### config.mk
export PLATFORM = asap7
export DESIGN_NAME = piso_serializer
export DESIGN_NICKNAME = d
export VERILOG_FILES = /design/src/rtl/piso_pkg.sv /design/src/rtl/piso_serializer.sv
export SDC_FILE = /design/constraint.sdc
export NUM_CORES = 1
export LEC_CHECK = 0
export BUFFER_PORTS_ARGS = -buffer_cell BUFx2_ASAP7_75t_R
export CORE_AREA = 2 2 6.1 6.3
export CORNER = WC
export CTS_BUF_LIST = BUFx2_ASAP7_75t_R BUFx4_ASAP7_75t_R BUFx8_ASAP7_75t_R
export DETAILED_ROUTE_END_ITERATION = 8
export DIE_AREA = 0 0 8.1 8.3
export PLACE_DENSITY = 0.63
export SLEW_MARGIN = 20
export SYNTH_ARGS = -nofsm -noshare
export SYNTH_HDL_FRONTEND = slang
export SYNTH_SLANG_ARGS = --single-unit
### constraint.sdc
# times in ps, capacitances in fF
create_clock -name clk -period 390 [get_ports clk]
set_clock_uncertainty 10 [all_clocks]
set_input_delay 19.5 -clock clk [delete_from_list [all_inputs] [get_ports clk]]
set_output_delay 19.5 -clock clk [all_outputs]
set_load 10 [all_outputs]
### src/rtl/piso_pkg.sv
// Shared definitions for the parallel-in / serial-out serializer.
package piso_pkg;

  // Default word width in bits; legal values are 2..32.
  localparam int unsigned PISO_DEFAULT_WIDTH = 4;

  // Serializer control states: waiting for a word, or emitting its bits.
  typedef enum logic {
    IDLE  = 1'b0,
    SHIFT = 1'b1
  } piso_state_e;

endpackage : piso_pkg

### src/rtl/piso_serializer.sv
// MSB-first parallel-to-serial converter with a valid/ready load port and a
// bit-rate enable. The next word is accepted during the last-bit cycle, so
// frames can be emitted back to back without an idle bit between them.
module piso_serializer
  import piso_pkg::*;
#(
  parameter int unsigned WIDTH = PISO_DEFAULT_WIDTH
) (
  input  logic             clk,
  input  logic             reset_n,
  input  logic             load_valid,
  output logic             load_ready,
  input  logic [WIDTH-1:0] parallel_in,
  input  logic             shift_en,
  output logic             serial_out,
  output logic             serial_valid,
  output logic             frame_start,
  output logic             frame_last
);

  // The counter indexes bits 0..WIDTH-1 of the current frame.
  localparam int unsigned CW = (WIDTH > 1) ? $clog2(WIDTH) : 1;
  localparam logic [CW-1:0] LAST_IDX = CW'(WIDTH - 1);

  piso_state_e      state_q, state_d;
  logic [WIDTH-1:0] shift_q, shift_d;
  logic [CW-1:0]    cnt_q, cnt_d;

  logic inShift;
  logic atLast;
  logic accept;

  assign inShift = (state_q == SHIFT);
  assign atLast  = (cnt_q == LAST_IDX);
  assign accept  = load_valid && load_ready;

  // Handshake and frame flags, all derived from registered state plus shift_en.
  always_comb begin
    load_ready   = 1'b0;
    serial_valid = inShift;
    serial_out   = 1'b0;
    frame_start  = 1'b0;
    frame_last   = 1'b0;
    if (inShift) begin
      load_ready  = atLast && shift_en;
      serial_out  = shift_q[WIDTH-1];
      frame_start = (cnt_q == '0);
      frame_last  = atLast;
    end else begin
      load_ready = 1'b1;
    end
  end

  // Next-state logic: load on accept, shift on enable, finish after the last bit.
  always_comb begin
    state_d = state_q;
    shift_d = shift_q;
    cnt_d   = cnt_q;
    unique case (state_q)
      IDLE: begin
        if (accept) begin
          state_d = SHIFT;
          shift_d = parallel_in;
          cnt_d   = '0;
        end
      end
      SHIFT: begin
        if (shift_en) begin
          if (atLast) begin
            cnt_d = '0;
            if (accept) begin
              state_d = SHIFT;
              shift_d = parallel_in;
            end else begin
              state_d = IDLE;
              shift_d = '0;
            end
          end else begin
            shift_d = {shift_q[WIDTH-2:0], 1'b0};
            cnt_d   = cnt_q + CW'(1);
          end
        end
      end
      default: begin
        state_d = IDLE;
        shift_d = '0;
        cnt_d   = '0;
      end
    endcase
  end

  // State register; reset aborts any frame in progress immediately.
  always_ff @(posedge clk or negedge reset_n) begin
    if (!reset_n) begin
      state_q <= IDLE;
      shift_q <= '0;
      cnt_q   <= '0;
    end else begin
      state_q <= state_d;
      shift_q <= shift_d;
      cnt_q   <= cnt_d;
    end
  end

endmodule : piso_serializer

### asap7_excerpts/config.mk
# From asap7/config.mk (excerpt)
# A value set with ?= is a default, which the design's own settings replace.
export DONT_USE_CELLS          = *x1p*_ASAP7* *xp*_ASAP7*
export DONT_USE_CELLS          += SDF* ICG*
export IO_PLACER_H             ?= M4
export IO_PLACER_V             ?= M5
export PLACE_DENSITY ?= 0.60
export MIN_ROUTING_LAYER       ?= M2
export MIN_CLK_ROUTING_LAYER   ?= M4
export MAX_ROUTING_LAYER       ?= M7
### asap7_excerpts/tech.lef
# From asap7/lef/asap7_tech_1x_201209.lef (excerpt)
LAYER M1
  TYPE ROUTING ;
  DIRECTION VERTICAL ;
  PITCH 0.036 ;
  WIDTH 0.018 ;
END M1
LAYER M2
  TYPE ROUTING ;
  DIRECTION HORIZONTAL ;
  WIDTH 0.018 ;
  PITCH 0.045 0.036 ;
END M2
LAYER M3
  TYPE ROUTING ;
  DIRECTION VERTICAL ;
  PITCH 0.036 ;
  WIDTH 0.018 ;
END M3
LAYER M4
  TYPE ROUTING ;
  DIRECTION HORIZONTAL ;
  PITCH 0.048 ;
  WIDTH 0.024 ;
END M4
LAYER M5
  TYPE ROUTING ;
  DIRECTION VERTICAL ;
  PITCH 0.048 ;
  WIDTH 0.024 ;
END M5
LAYER M6
  TYPE ROUTING ;
  DIRECTION HORIZONTAL ;
  PITCH 0.064 ;
  WIDTH 0.032 ;
END M6
LAYER M7
  TYPE ROUTING ;
  DIRECTION VERTICAL ;
  PITCH 0.064 ;
  WIDTH 0.032 ;
  TYPE ROUTING ;
  DIRECTION VERTICAL ;
END M7
# From asap7/lef/asap7sc7p5t_28_R_1x_220121a.lef (excerpt)
SITE asap7sc7p5t
  CLASS CORE ;
  SIZE 0.054 BY 0.270 ;
END asap7sc7p5t
### asap7_excerpts/setRC.tcl
# From asap7/setRC.tcl (excerpt)
# Resistance in kohm and capacitance in fF, per um of wire. Final timing uses extracted values instead.
set_layer_rc -layer M2 -resistance 4.62311E-02 -capacitance 1.84542E-01
set_layer_rc -layer M3 -resistance 3.63251E-02 -capacitance 1.53955E-01
set_layer_rc -layer M4 -resistance 2.03083E-02 -capacitance 1.89434E-01
set_layer_rc -layer M5 -resistance 1.93005E-02 -capacitance 1.71593E-01
set_layer_rc -layer M6 -resistance 1.18619E-02 -capacitance 1.76146E-01
set_layer_rc -layer M7 -resistance 1.25311E-02 -capacitance 1.47030E-01
set_wire_rc -signal -resistance 3.23151E-02 -capacitance 1.73323E-01
set_wire_rc -clock -resistance 5.13971E-02 -capacitance 1.44549E-01
### asap7_excerpts/cells.lib
/* Excerpt of the cell library that the flow read, with its values unchanged. Cells: for some kinds
   of gate, the type with the most instances after synthesis of run 1. It also covers part of the
   worst setup path after layout of run 1. Some of that path's arcs have their delay table, with
   only the index points near the path's slews and loads. The other tables are samples, cut to their
   first index points. All files have the units and conditions of the first. Other cells, attributes
   and tables are omitted. */
/* asap7/lib/NLDM/asap7sc7p5t_AO_RVT_SS_nldm_211120.lib.gz */
library (asap7sc7p5t_AO_RVT_SS_nldm_211120) {
  delay_model : table_lookup;
  capacitive_load_unit (1,ff);
  leakage_power_unit : "1pW";
  time_unit : "1ps";
  voltage_unit : "1V";
  nom_temperature : 100;
  nom_voltage : 0.63;
  operating_conditions (PVT_0P63V_100C) {
    process : 1;
    temperature : 100;
    voltage : 0.63;
  }
  cell (AO21x2_ASAP7_75t_R) {
    area : 0.10206;
    leakage_power () {
      value : 2239.41;
    }
    pin (Y) {
      direction : output;
      function : "(A1 * A2) + (B)";
    }
    pin (A1) {
      direction : input;
      capacitance : 0.514953;
    }
    pin (A2) {
      direction : input;
      capacitance : 0.529686;
    }
    pin (B) {
      direction : input;
      capacitance : 0.530288;
    }
  }
}
/* asap7/lib/NLDM/asap7sc7p5t_INVBUF_RVT_SS_nldm_220122.lib.gz */
library (asap7sc7p5t_INVBUF_RVT_SS_nldm_211120) {
  lu_table_template (delay_template_7x7_x1) {
    variable_1 : input_net_transition;
    variable_2 : total_output_net_capacitance;
  }
  cell (BUFx2_ASAP7_75t_R) {
    area : 0.0729;
    pin (Y) {
      direction : output;
      function : "A";
      timing () {
        related_pin : "A";
        timing_sense : positive_unate;
        timing_type : combinational;
        cell_rise (delay_template_7x7_x1) {
          index_1 ("10, 20");
          index_2 ("5.76, 11.52, 23.04");
          values ( \
            "41.1868, 59.9505, 96.839", \
            "44.8399, 63.53, 100.531" \
          );
        }
      }
    }
    pin (A) {
      direction : input;
      capacitance : 0.5065;
    }
  }
  cell (INVx1_ASAP7_75t_R) {
    area : 0.04374;
    leakage_power () {
      value : 707.158;
    }
    pin (Y) {
      direction : output;
      function : "!A";
      timing () {
        related_pin : "A";
        timing_sense : negative_unate;
        timing_type : combinational;
        cell_rise (delay_template_7x7_x1) {
          index_1 ("5, 10, 20, 40");
          index_2 ("0.72, 1.44, 2.88");
          values ( \
            "9.93603, 14.6233, 23.8787", \
            "11.7055, 16.4251, 25.6911", \
            "15.21, 20.0288, 29.3156", \
            "20.1677, 26.8262, 36.9058" \
          );
        }
      }
    }
    pin (A) {
      direction : input;
      capacitance : 0.578766;
    }
  }
}
/* asap7/lib/NLDM/asap7sc7p5t_OA_RVT_SS_nldm_211120.lib.gz */
library (asap7sc7p5t_OA_RVT_SS_nldm_211120) {
  cell (OAI21x1_ASAP7_75t_R) {
    area : 0.11664;
    leakage_power () {
      value : 1909.21;
    }
    pin (Y) {
      direction : output;
      function : "(!A1 * !A2) + (!B)";
    }
    pin (A1) {
      direction : input;
      capacitance : 1.02824;
    }
    pin (A2) {
      direction : input;
      capacitance : 0.874367;
    }
    pin (B) {
      direction : input;
      capacitance : 1.16756;
    }
  }
}
/* asap7/lib/NLDM/asap7sc7p5t_SEQ_RVT_SS_nldm_220123.lib */
library (asap7sc7p5t_SEQ_RVT_SS_nldm_220123) {
  lu_table_template (delay_template_7x7) {
    variable_1 : input_net_transition;
    variable_2 : total_output_net_capacitance;
  }
  power_lut_template (passive_power_template_7x1) {
    variable_1 : input_transition_time;
  }
  cell (DFFASRHQNx1_ASAP7_75t_R) {
    area : 0.37908;
    leakage_power () {
      value : 4004.39;
    }
    pin (QN) {
      direction : output;
      function : "IQN";
      timing () {
        related_pin : "CLK";
        timing_sense : non_unate;
        timing_type : rising_edge;
        cell_fall (delay_template_7x7) {
          index_1 ("10, 20, 40");
          index_2 ("1.44, 2.88, 5.76, 11.52");
          values ( \
            "91.5516, 105.75, 126.286, 158.988", \
            "95.2297, 109.433, 129.978, 162.66", \
            "102.134, 116.347, 136.878, 169.595" \
          );
        }
      }
    }
    pin (CLK) {
      direction : input;
      capacitance : 0.433982;
      internal_power () {
        when : "(!D * !RESETN * !SETN * !QN)";
        rise_power (passive_power_template_7x1) {
          index_1 ("5, 10, 20");
          values ( \
            "0.212268, 0.210696, 0.208206" \
          );
        }
      }
    }
    pin (D) {
      direction : input;
      capacitance : 0.527811;
    }
    pin (RESETN) {
      direction : input;
      capacitance : 0.704025;
    }
    pin (SETN) {
      direction : input;
      capacitance : 1.02641;
    }
    ff (IQN,IQNN) {
      clear : "!SETN";
      clocked_on : "CLK";
      next_state : "!D";
      preset : "!RESETN";
    }
  }
}
/* asap7/lib/NLDM/asap7sc7p5t_SIMPLE_RVT_SS_nldm_211120.lib.gz */
library (asap7sc7p5t_SIMPLE_RVT_SS_nldm_211120) {
  lu_table_template (delay_template_7x7_x1) {
    variable_1 : input_net_transition;
    variable_2 : total_output_net_capacitance;
  }
  cell (OR3x1_ASAP7_75t_R) {
    area : 0.08748;
    pin (Y) {
      direction : output;
      function : "(A) + (B) + (C)";
      timing () {
        related_pin : "B";
        timing_sense : positive_unate;
        timing_type : combinational;
        cell_fall (delay_template_7x7_x1) {
          index_1 ("10, 20, 40");
          index_2 ("0.72, 1.44");
          values ( \
            "43.5176, 49.032", \
            "45.6194, 51.1394", \
            "49.9718, 55.5064" \
          );
        }
      }
    }
    pin (A) {
      direction : input;
      capacitance : 0.549179;
    }
    pin (B) {
      direction : input;
      capacitance : 0.510903;
    }
    pin (C) {
      direction : input;
      capacitance : 0.511424;
    }
  }
  cell (OR4x2_ASAP7_75t_R) {
    area : 0.11664;
    leakage_power () {
      value : 1518.04;
    }
    pin (Y) {
      direction : output;
      function : "(A) + (B) + (C) + (D)";
    }
    pin (A) {
      direction : input;
      capacitance : 0.552405;
    }
    pin (B) {
      direction : input;
      capacitance : 0.507768;
    }
    pin (C) {
      direction : input;
      capacitance : 0.505396;
    }
    pin (D) {
      direction : input;
      capacitance : 0.523285;
    }
  }
}
* Word-level counts from Yosys, hierarchy flattened *
Index checks and enable logic that the tools add are counted.

cells by class
  add/sub/neg operators = 1
  multiply operators = 0
  divide/modulo/power cells = 0
  $lt $le $gt $ge = 0
  eq/ne operators = 3
  shift-type cells = 0
  mux-type cells = 17
  bitwise logic cells = 1
  reductions and logical operators = 4

operators by type and width
  cell                                                            number
  4-bit 2-to-1 mux                                                4
  4-bit case mux with 2 select lines                              1
  1-bit 2-to-1 mux                                                7
  2-bit 2-to-1 mux                                                3
  2-bit inequality test (second input constant)                   2
  2-bit case mux with 2 select lines                              1
  2-bit by 1-bit adder with 2-bit output (second input constant)  1
  2-bit == test (second input constant)                           1
  1-bit logical AND                                               2
  2-bit logical NOT                                               1
  1-bit case mux with 2 select lines                              1
  2-bit AND reduction                                             1
  1-bit NOT                                                       1

word-level totals
  flip-flop bits (word level) = 7
  bits in latches = 0
  RAM bits = 0
  bits in read-only memories = 0
  input bits = 8
  output and inout port bits = 5
  memories kept = 0

* Longest topological paths before layout *
Gate-level depths: netlist of run 1.

  depth in word-level cells = 8
  mapped depth = 5
  depth with buffers taken out = 4

* Worst setup path after synthesis of run 1 *
No wires, ideal clock.

  path type = register -> register
  from = reg cnt_q[0]
  to = reg shift_q[1]
  setup time = 33.8 ps
  arrival time = 293.1 ps
  data required time = 346.2 ps
  path slack = 53.0 ps
  stages on the path, launching flop included = 6
  path buffers = 1
  cells stage by stage = DFFASRHQNx1 NOR2x2 AO21x1 BUFx6f AND2x2 AO21x2

on the way
  longest elaborated chain between the ends = 8

RTL lines
  element                             line                    RTL
  from (decl)                         piso_serializer.sv:27   logic [CW-1:0] cnt_q, cnt_d;
  from (signal assigned)              piso_serializer.sv:101  cnt_q <= cnt_d;
  2-bit == test (*)                   piso_serializer.sv:34   assign atLast = (cnt_q == LAST_IDX);
  1-bit logical AND (*)               piso_serializer.sv:45   load_ready = atLast && shift_en;
  1-bit 2-to-1 mux (*)                piso_serializer.sv:44   if (inShift) begin
  via load_ready                      piso_serializer.sv:12   output logic load_ready,
  1-bit logical AND (*)               piso_serializer.sv:35   assign accept = load_valid && load_ready;
  4-bit 2-to-1 mux                    piso_serializer.sv:71   if (accept) begin
  4-bit 2-to-1 mux                    piso_serializer.sv:69   if (atLast) begin
  4-bit 2-to-1 mux                    piso_serializer.sv:68   if (shift_en) begin
  4-bit case mux with 2 select lines  piso_serializer.sv:59   unique case (state_q)
  to (signal assigned)                piso_serializer.sv:100  shift_q <= shift_d;
  to (decl)                           piso_serializer.sv:26   logic [WIDTH-1:0] shift_q, shift_d;

The timed path passes the listed nets; every way through them passes the cells marked *. The select of a mux whose other input is x is not followed.
A chain may end at the register's enable or synchronous reset.

* Worst setup path after layout of run 1 *
  from = reg state_q (netlist: serial_valid)
  to = out frame_last

on the way
  longest elaborated chain between the ends = 1

RTL lines
  element                 line                   RTL
  from (decl)             piso_serializer.sv:25  piso_state_e state_q, state_d;
  from (signal assigned)  piso_serializer.sv:99  state_q <= state_d;
  1-bit 2-to-1 mux        piso_serializer.sv:44
  to (decl)               piso_serializer.sv:18  output logic frame_last

Every way passes these cells.

* Use of the excerpt's cells after synthesis of run 1 *
instances and area
  cell type                      number  area (µm²)
  DFFASRHQNx1                    7       2.654
  OAI21x1                        4       0.467
  INVx1                          4       0.175
  OR4x2                          3       0.350
  AO21x2                         3       0.306
  OR3x1                          2       0.175
  types not in the excerpt (15)  19      2.041
  all cells                      42      6.167

* Worst setup path after layout of run 1, arc by arc *
Extracted parasitics: loads include the wires, and delays are computed at the effective capacitance, not at the whole load.

start of the path
  path type = register -> output
  clock arrival at the launching flip-flop = 53.8 ps

arc by arc
  cell type    timing arc  edge in and out  wire delay to the input (ps)  slew at the input (ps)  load capacitance (fF)  cell delay (ps)
  DFFASRHQNx1  CLK to QN   rise to fall     0.0                           21.8                    3.58                   114.9
  BUFx2        A to Y      fall to fall     0.4                           68.0                    2.88                   52.5
  OR3x1        B to Y      fall to fall     0.3                           23.8                    0.64                   45.8
  INVx1        A to Y      fall to rise     0.0                           19.2                    0.52                   13.5
  BUFx2        A to Y      rise to rise     0.0                           13.8                    10.21                  56.4

end of the path
  arrival time = 338.8 ps
  data required time = 360.5 ps
  path slack = 21.7 ps

==> flow_summary.ini, run 1 <==
[run_status]
outcome = finished clean

[power_and_ir_drop]
p_clk_share_pct = 13.1
switching_share_pct = 46.0
p_seq_share_pct = 31.6
p_comb_share_pct = 55.3
leakage_uw = 0.0874
p_per_area_mw_per_mm2 = 12200
p_switching_uw = 49.3
peakVddDrop_uv = 3830
p_int_uw = 57.8

[critical_path]
path_buf_inv = 3
cp_max_fo = 6
worst_ep_arrival_time_ps = 339
cp.required_ps = 361
crit_chain = BUFx2 > OR3x1 > INVx1 > BUFx2
cpLargestDelayFamily = buffers and inverters
crit_path_max_incr_delay_ps = 115
end_kind = primary output
start_kind = flip-flop
cp_slowest_cell = DFFASRHQNx1
path_class = flip-flop to primary output
cp_common_cell = BUFx2

[hold_path]
worstHoldPathType = primary input to flip-flop

[synth]
ys_warn_count = 1
yosysSeqAreaShare_pct = 43.0
synthCells = 42
synth_cell_types = 21
ys_ff_latch = 7
ys_top_cells_by_area = DFFASRHQNx1 (43%), OAI21x1 (7.6%), OR4x2 (5.7%), AO21x2 (5.0%), BUFx12f (4.3%)
syn-cell-area_sq_um = 6.17
syn_avg_cell_area_sq_um = 0.147
synth_area_leader_cell = DFFASRHQNx1
synth_top_area_share_pct = 43.0

[global_route]
grt_pass1_wl_microns = 198
track_usage_pct = 2.36
grt_pass1_vias = 454
grt_max_degree = 9
grt_overflow = 0

[clocking]
root_buffer = BUFx2
cts.sink_count = 7
cts_resized = 0
cts_buffers = 3
cts_tree = built
cts_buffer_depth = 2
clkTransAtPathRegs_ps = 22
clk_latency_ps = 55
htree_levels = 1

[sta]
setup_viol = 0
finalCriticalPeriod_ps = 368
rsz0062_at_grt = false
tightestPinTransition_ps = 97.5
slew-limit-headroom_pct = 69.5
finalHoldViolCount = 0
slew_viol_final = 0
period_share_pct = 94.4
setup_ws_ps = 21.7
fmax_ghz = 2.72
setup-tns-final_ps = 0

[routing]
ant_nets = 0
drc = 0
viasPerCell = 4.55
drt_iter0_drc = 8
first_pass_iters = 2
vias = 464
wl_microns = 116
post_drt_wl_per_cell_microns = 1.14

[floorplanning]
die_w_microns = 8.10
num_rows = 15
die-height_microns = 8.30
core_area_sq_um = 16.2
pin_count = 13
initial_core_util_pct = 38.1
dieArea_sq_um = 67.2

[place]
pre_cts_ws_ps = 66.1
io_buffer_count = 12
gp_congestion = 0.501
place_hpwl_microns = 96.3

[cells_and_area]
drive_above_1_share_pct = 55.6
n_antenna_cell = 0
final_common_cell = BUFx2
finalNetCount = 81
final_cell_mix = BUFx2 (27), DFFASRHQNx1 (7), TIEHIx1 (7)
area_growth_pct = 42.3

[job]
maxCapViolCount = 0
-- through the flow --
step / std cells / hold WS (ps) / instance area (sq um) / utilization, % / power [uW]
after detailed placement: 88 / 11.6 / 7.76 / 47.9 / 92.1
after CTS: 100 / 5.37 / 8.63 / 53.3 / 107
after global placement: 88 / 11.8 / 7.76 / 47.9 / 92.0
after global routing: 102 / 7.87 / 8.78 / 54.2 / 111
after floorplan: 48 / -18.7 / 6.43 / - / 87.8
final: 102 / 7.36 / 8.78 / 54.2 / 107
-- flip-flops by register name, summed over array words and instances (netlist names) --
name and flops:
cnt_q 2, serial_valid 1, shift_q 4
-- worst reg2reg max path: stages (launching register included) --
cell	delay [ps]
DFFASRHQNx1	115
BUFx2	49
AND2x2	35
AO21x1	50
OAI21x1	24
AO21x2	28
-- routing by layer --
metal,global-route usage [%],vias to the layer above,wire [microns]
M7,0,-,0
M6,0,0,0
M5,2.18,0,12
M4,1.14,10,9
M3,4.36,21,54
M2,4.06,240,40
M1,-,193,-
-- power groups by stage --
stage	logic, uW	registers, uW	clock network, uW
after floorplan	54.6	33.2	0
after global placement	57.4	34.6	0
after detailed placement	57.4	34.7	0
after CTS	58.5	34.3	14.4
after global routing	61.9	34.5	15.1
final	59.3	33.9	14.0
-- cells in the mapped netlist --
cell and count:
BUFx6f 1, OR3x1 2, AOI21x1 1, AND3x1 1, NAND2x1 1, TIEHIx1 1
OAI21x1 4, BUFx12f 1, OR4x2 3, NOR2x2 1, AO32x1 1, XOR2x2 1
AO21x1 2, OA21x2 2, BUFx3 1, DFFASRHQNx1 7, AO21x2 3, AND2x2 2
NOR2x1 2, INVx2 1, INVx1 4
-- cell type report --
| class | count | area [sq um] |
|---|---|---|
| Clock buffer | 4 | 0.292 |
| Fill cell | 101 | 7.41 |
| Inverter | 5 | 0.233 |
| Multi-Input combinational cell | 26 | 2.74 |
| Sequential cell | 7 | 2.65 |
| Tap cell | 30 | 0.875 |
| Tie cell | 7 | 0.306 |
| Timing Repair Buffer | 23 | 1.68 |
-- cells by family after synthesis --
kind of cell	after synthesis	synth area share, %
other cells	1	0.709
simple gates	12	19.4
xor+xnor	1	2.60
buf+inv	8	11.8
compound gates	13	22.5
flops	7	43.0
-- repair_timing --
| item | in CTS | in global routing |
|---|---|---|
| hold endpoints to repair | 13 | 0 |
| hold buffers | 8 | 0 |
| endpoints found under the setup margin | 0 | 1 |
| setup buffers | 0 | 2 |
-- worst paths after layout --
path	end	depth (start not counted)	start	slack (ps)
worst max-delay path	frame_last	4	serial_valid	22
worst max register to register	shift_q[2]	5	serial_valid	51
worst min-delay path	shift_q[0]	3	shift_en	7
worst min register to register	shift_q[0]	2	shift_q[0]	94
min in group asynchronous	cnt_q[1]	4	reset_n	20
max in group asynchronous	shift_q[1]	4	reset_n	330
Note: power is estimated with default switching activity, not from simulation.
==> inputs of run 2 (changes only) <==
- BUFFER_PORTS_ARGS: -buffer_cell BUFx2_ASAP7_75t_R -> -buffer_cell BUFx4_ASAP7_75t_R
==> run 2 against run 1 <==
Critical path type unchanged. Sequential cell count unchanged. Wire length up 4.3%. Global-route usage about the same. Largest power group unchanged.
==> flow_summary.ini, run 2 (same netlist as run 1, synthesis figures left out) <==
[sta]
fmax_ghz = 2.77
period_share_pct = 92.5
tightestPinTransition_ps = 98.3
setup_ws_ps = 29.1
rsz0062_at_grt = false
finalCriticalPeriod_ps = 361
setup-tns-final_ps = 0
slew-limit-headroom_pct = 69.3
setup_viol = 0
slew_viol_final = 0
finalHoldViolCount = 0

[cells_and_area]
n_antenna_cell = 0
area_growth_pct = 47.1
regMostFlops = shift_q
design_area_sq_um = 9.07
final_cell_mix = BUFx2 (13), BUFx4 (12), DFFASRHQNx1 (7), TIEHIx1 (7)
drive_above_1_share_pct = 54.9
finalNetCount = 80
final_common_cell = BUFx2
largest_reg_flops = 4
fin_util_pct = 56.0

[routing]
first_pass_iters = 2
drt_iter0_drc = 23
viasPerCell = 4.53
vias = 458
post_drt_wl_per_cell_microns = 1.20
wl_microns = 121
drc = 0
ant_nets = 0

[global_route]
track_usage_pct = 2.34
grt_pass1_vias = 446
grt_overflow = 0
grt_pass1_wl_microns = 190
grt_max_degree = 9

[clocking]
root_buffer = BUFx2
cts.sink_count = 7
clk_latency_ps = 54
cts_buffer_depth = 2
cts_buffers = 3
cts_tree = built
htree_levels = 1
clkTransAtPathRegs_ps = 23

[place]
placed_area_sq_um = 8.11
pre_cts_ws_ps = 64.5
gp_congestion = 0.503
io_buffer_count = 12
place_hpwl_microns = 99.2

[floorplanning]
pin_count = 13
initial_core_util_pct = 38.1
dieArea_sq_um = 67.2
num_rows = 15
die-height_microns = 8.30
die_w_microns = 8.10
core_area_sq_um = 16.2

[critical_path]
cp.required_ps = 361
start_kind = flip-flop
path_class = flip-flop to primary output
cp_max_fo = 6
worst_ep_arrival_time_ps = 331
end_kind = primary output

[power_and_ir_drop]
p_per_area_mw_per_mm2 = 12300
leakage_uw = 0.0979
peakVddDrop_uv = 3520
finalPower_uw = 111

[run_status]
outcome = finished clean

[hold_path]
worstHoldPathType = primary input to async pin

[job]
maxCapViolCount = 0
run 2: cell count changes in the layout (fill, tap and decap cells not counted), sizes merged:
cell,delta
BUF,-1
run 2: repair_timing:
item,4_1_cts,5_1_grt
setup buffers,0,2
gates resized for setup,0,0
endpoints found under the setup margin,0,1
hold endpoints to repair,9,4
hold buffers,3,4
run 2: final timing paths:
path	start	endpoint	slack (ps)	cells past startpoint
max	serial_valid	frame_last	29	4
max reg2reg	cnt_q[0]	shift_q[2]	64	4
min	reset_n	shift_q[3]	4	3
max in group asynchronous	reset_n	shift_q[1]	347	3
min in group clk	shift_en	shift_q[0]	12	3
min reg2reg	shift_q[0]	shift_q[0]	94	2
run 2: stage by stage:
step                hold slack [ps]  std cells
floorplan                     -18.7         48
global placement               14.7         88
detailed placement             14.7         88
CTS                           0.416         95
global route                   1.69        101
finish                         4.49        101
run 2: critical path, stage by stage, from the launching register on:
cell and delay, ps:
DFFASRHQNx1 114, BUFx2 52, OR3x1 46, INVx1 14, BUFx4 50
run 2: cell type report:
type | count | area [sq um]
fillers | 94 | 7.12
inverters | 5 | 0.233
well taps | 30 | 0.875
flip-flops and latches | 7 | 2.65
multi-input cells | 26 | 2.74
clock buffers | 4 | 0.292
tie cells | 7 | 0.306
repair buffers | 22 | 1.97
run 2: report_power, final:
part,switching (uW),internal [uW],leakage (uW)
registers,8.22,25.7,0.0162
clock network,6.02,8.02,0.00377
logic,35.3,28.0,0.0779
total,49.5,61.7,0.0979
run 2: per-layer routing:
metal  vias up  GRT usage [%]  wire, microns
M1         191              -              -
M2         241           3.59             42
M3          16           4.27             50
M4          10           1.26              9
M5           0           2.61             19
M6           0              0              0
M7           -              0              0
==> inputs of run 3 (changes only) <==
==> constraint.sdc (replaced) <==
# times in ps, capacitances in fF
create_clock -name clk -period 390 [get_ports clk]
set_clock_uncertainty 10 [all_clocks]
set_input_delay 39 -clock clk [delete_from_list [all_inputs] [get_ports clk]]
set_output_delay 39 -clock clk [all_outputs]
set_load 10 [all_outputs]
==> run 3 against run 2 <==
Critical path depth is the same. Count of clock-buffer cells in the layout stayed put. Final area decreased by 4.2%. Combinational power up 1%. Highest routed layer unchanged. Clock power grew 4%. Global-route usage hardly changed. Wire length up 1.7%. Sequential cell count unchanged. Die area unchanged.
==> flow_summary.ini, run 3 (same netlist as run 1, synthesis figures left out) <==
[clocking]
clkTransAtPathRegs_ps = 24
cts_buffers = 3
cts_buffer_depth = 2
clk_latency_ps = 55
cts.sink_count = 7
htree_levels = 1
root_buffer = BUFx2
cts_tree = built

[floorplanning]
die_w_microns = 8.10
pin_count = 13
num_rows = 15
core_area_sq_um = 16.2
initial_core_util_pct = 38.1
dieArea_sq_um = 67.2
die-height_microns = 8.30

[cells_and_area]
n_antenna_cell = 0
area_growth_pct = 40.9
final_cell_mix = BUFx4 (10), BUFx2 (7), DFFASRHQNx1 (7), TIEHIx1 (7)
regMostFlops = shift_q
finalNetCount = 74
final_common_cell = BUFx4
largest_reg_flops = 4
drive_above_1_share_pct = 50.8

[sta]
finalHoldViolCount = 0
setup_viol = 0
rsz0062_at_grt = false
tightestPinTransition_ps = 110
fmax_ghz = 2.65
period_share_pct = 96.7
setup-tns-final_ps = 0
slew_viol_final = 0
slew-limit-headroom_pct = 65.6
finalCriticalPeriod_ps = 377

[hold_path]
holdPathEnd = serial_valid
worstHoldPathType = primary input to flip-flop
hp-start = load_valid
min_path_cells = 3

[critical_path]
r2r_slack_ps = 57
path_class = flip-flop to primary output
path_buf_inv = 3
r2r-start = serial_valid
cp_max_fo = 5
r2r-end = cnt_q[1]
cp_slowest_cell = DFFASRHQNx1
crit_chain = BUFx3 > OR3x1 > INVx1 > BUFx6f
cp.required_ps = 341
ff2ff_path_depth = 4
end_kind = primary output
start_kind = flip-flop
crit_path_max_incr_delay_ps = 125
worst_ep_arrival_time_ps = 328
cpLargestDelayFamily = flip-flops

[routing]
wl_microns = 123
post_drt_wl_per_cell_microns = 1.29
vias = 434
drc = 0
viasPerCell = 4.57
ant_nets = 0
first_pass_iters = 2
drt_iter0_drc = 17

[power_and_ir_drop]
p_int_uw = 62.5
p_clk_share_pct = 12.8
peakVddDrop_uv = 3860
p_comb_share_pct = 56.8
p_seq_share_pct = 30.4
switching_share_pct = 44.6
p_per_area_mw_per_mm2 = 13000
p_switching_uw = 50.4
finalPower_uw = 113
leakage_uw = 0.0920

[job]
maxCapViolCount = 0

[run_status]
outcome = finished clean

[global_route]
grt_overflow = 0
grt_pass1_vias = 473
use_m4_pct = 0.720
grt_max_degree = 10
gr-usage-m2_pct = 3.96
track_usage_pct = 2.34
globalRoute.busiestLayer = M3
grt_pass1_wl_microns = 200
grtUsagem3_pct = 4.27

[place]
place_hpwl_microns = 97.5
io_buffer_count = 12
gp_congestion = 0.477
[run 3: area by class of cell]
type	instances	area, sq um
Tap cell	30	0.875
Multi-Input combinational cell	26	2.74
Fill cell	96	7.49
Sequential cell	7	2.65
Timing Repair Buffer	16	1.59
Tie cell	7	0.306
Clock buffer	4	0.292
Inverter	5	0.233
[run 3: what timing repair did]
| action | CTS | global route |
|---|---|---|
| hold buffers | 2 | 0 |
| setup buffers | 0 | 1 |
| endpoints found under the hold margin | 7 | 0 |
| resized for setup | 0 | 3 |
| setup endpoints to repair | 0 | 1 |
[run 3: worst max path at each step]
stage / cells after the start / end / start / slack [ps]
detailed placement: 4 / cnt_q[1] / serial_valid / 58
CTS: 3 / load_ready / cnt_q[0] / 3
global placement: 4 / cnt_q[1] / serial_valid / 61
floorplan: 3 / frame_start / serial_valid / 43
finish: 4 / frame_last / cnt_q[0] / 13
global route: 4 / frame_last / cnt_q[0] / 2
[run 3: metrics by stage]
stage	worst slack, ps	util (%)	hold WS, ps	instances	cell area (sq um)
after floorplan	43.2	-	0.752	48	6.43
after global placement	60.9	50.1	33.8	88	8.11
after detailed placement	58.4	50.1	34.1	88	8.11
after CTS	3.01	52.8	15.8	94	8.54
after global routing	1.65	53.7	15.7	95	8.69
final	12.9	53.7	16.2	95	8.69
[run 3: power groups by stage]
| stage | sequential, uW | clock, uW | combinational [uW] |
|---|---|---|---|
| after CTS | 34.9 | 14.6 | 61.2 |
| after detailed placement | 35.2 | 0 | 60.9 |
| after global routing | 35.1 | 15.4 | 66.9 |
| final | 34.4 | 14.5 | 64.2 |
| after global placement | 35.1 | 0 | 60.8 |
| after floorplan | 33.2 | 0 | 54.6 |
[run 3: worst register-to-register path, delay by kind of cell, from the launching register on]
kind               cells  stage delay (ps)
and+or+nand+nor        2               73
DFF                    1              134
AOI/OAI and AO/OA      2               87
[run 3: routing by layer]
| layer | share of wire, % | wire length [microns] |
|---|---|---|
| M4 | 5.7 | 7 |
| M7 | 0 | 0 |
| M5 | 15 | 18 |
| M3 | 43 | 53 |
| M2 | 36 | 44 |
| M6 | 0 | 0 |
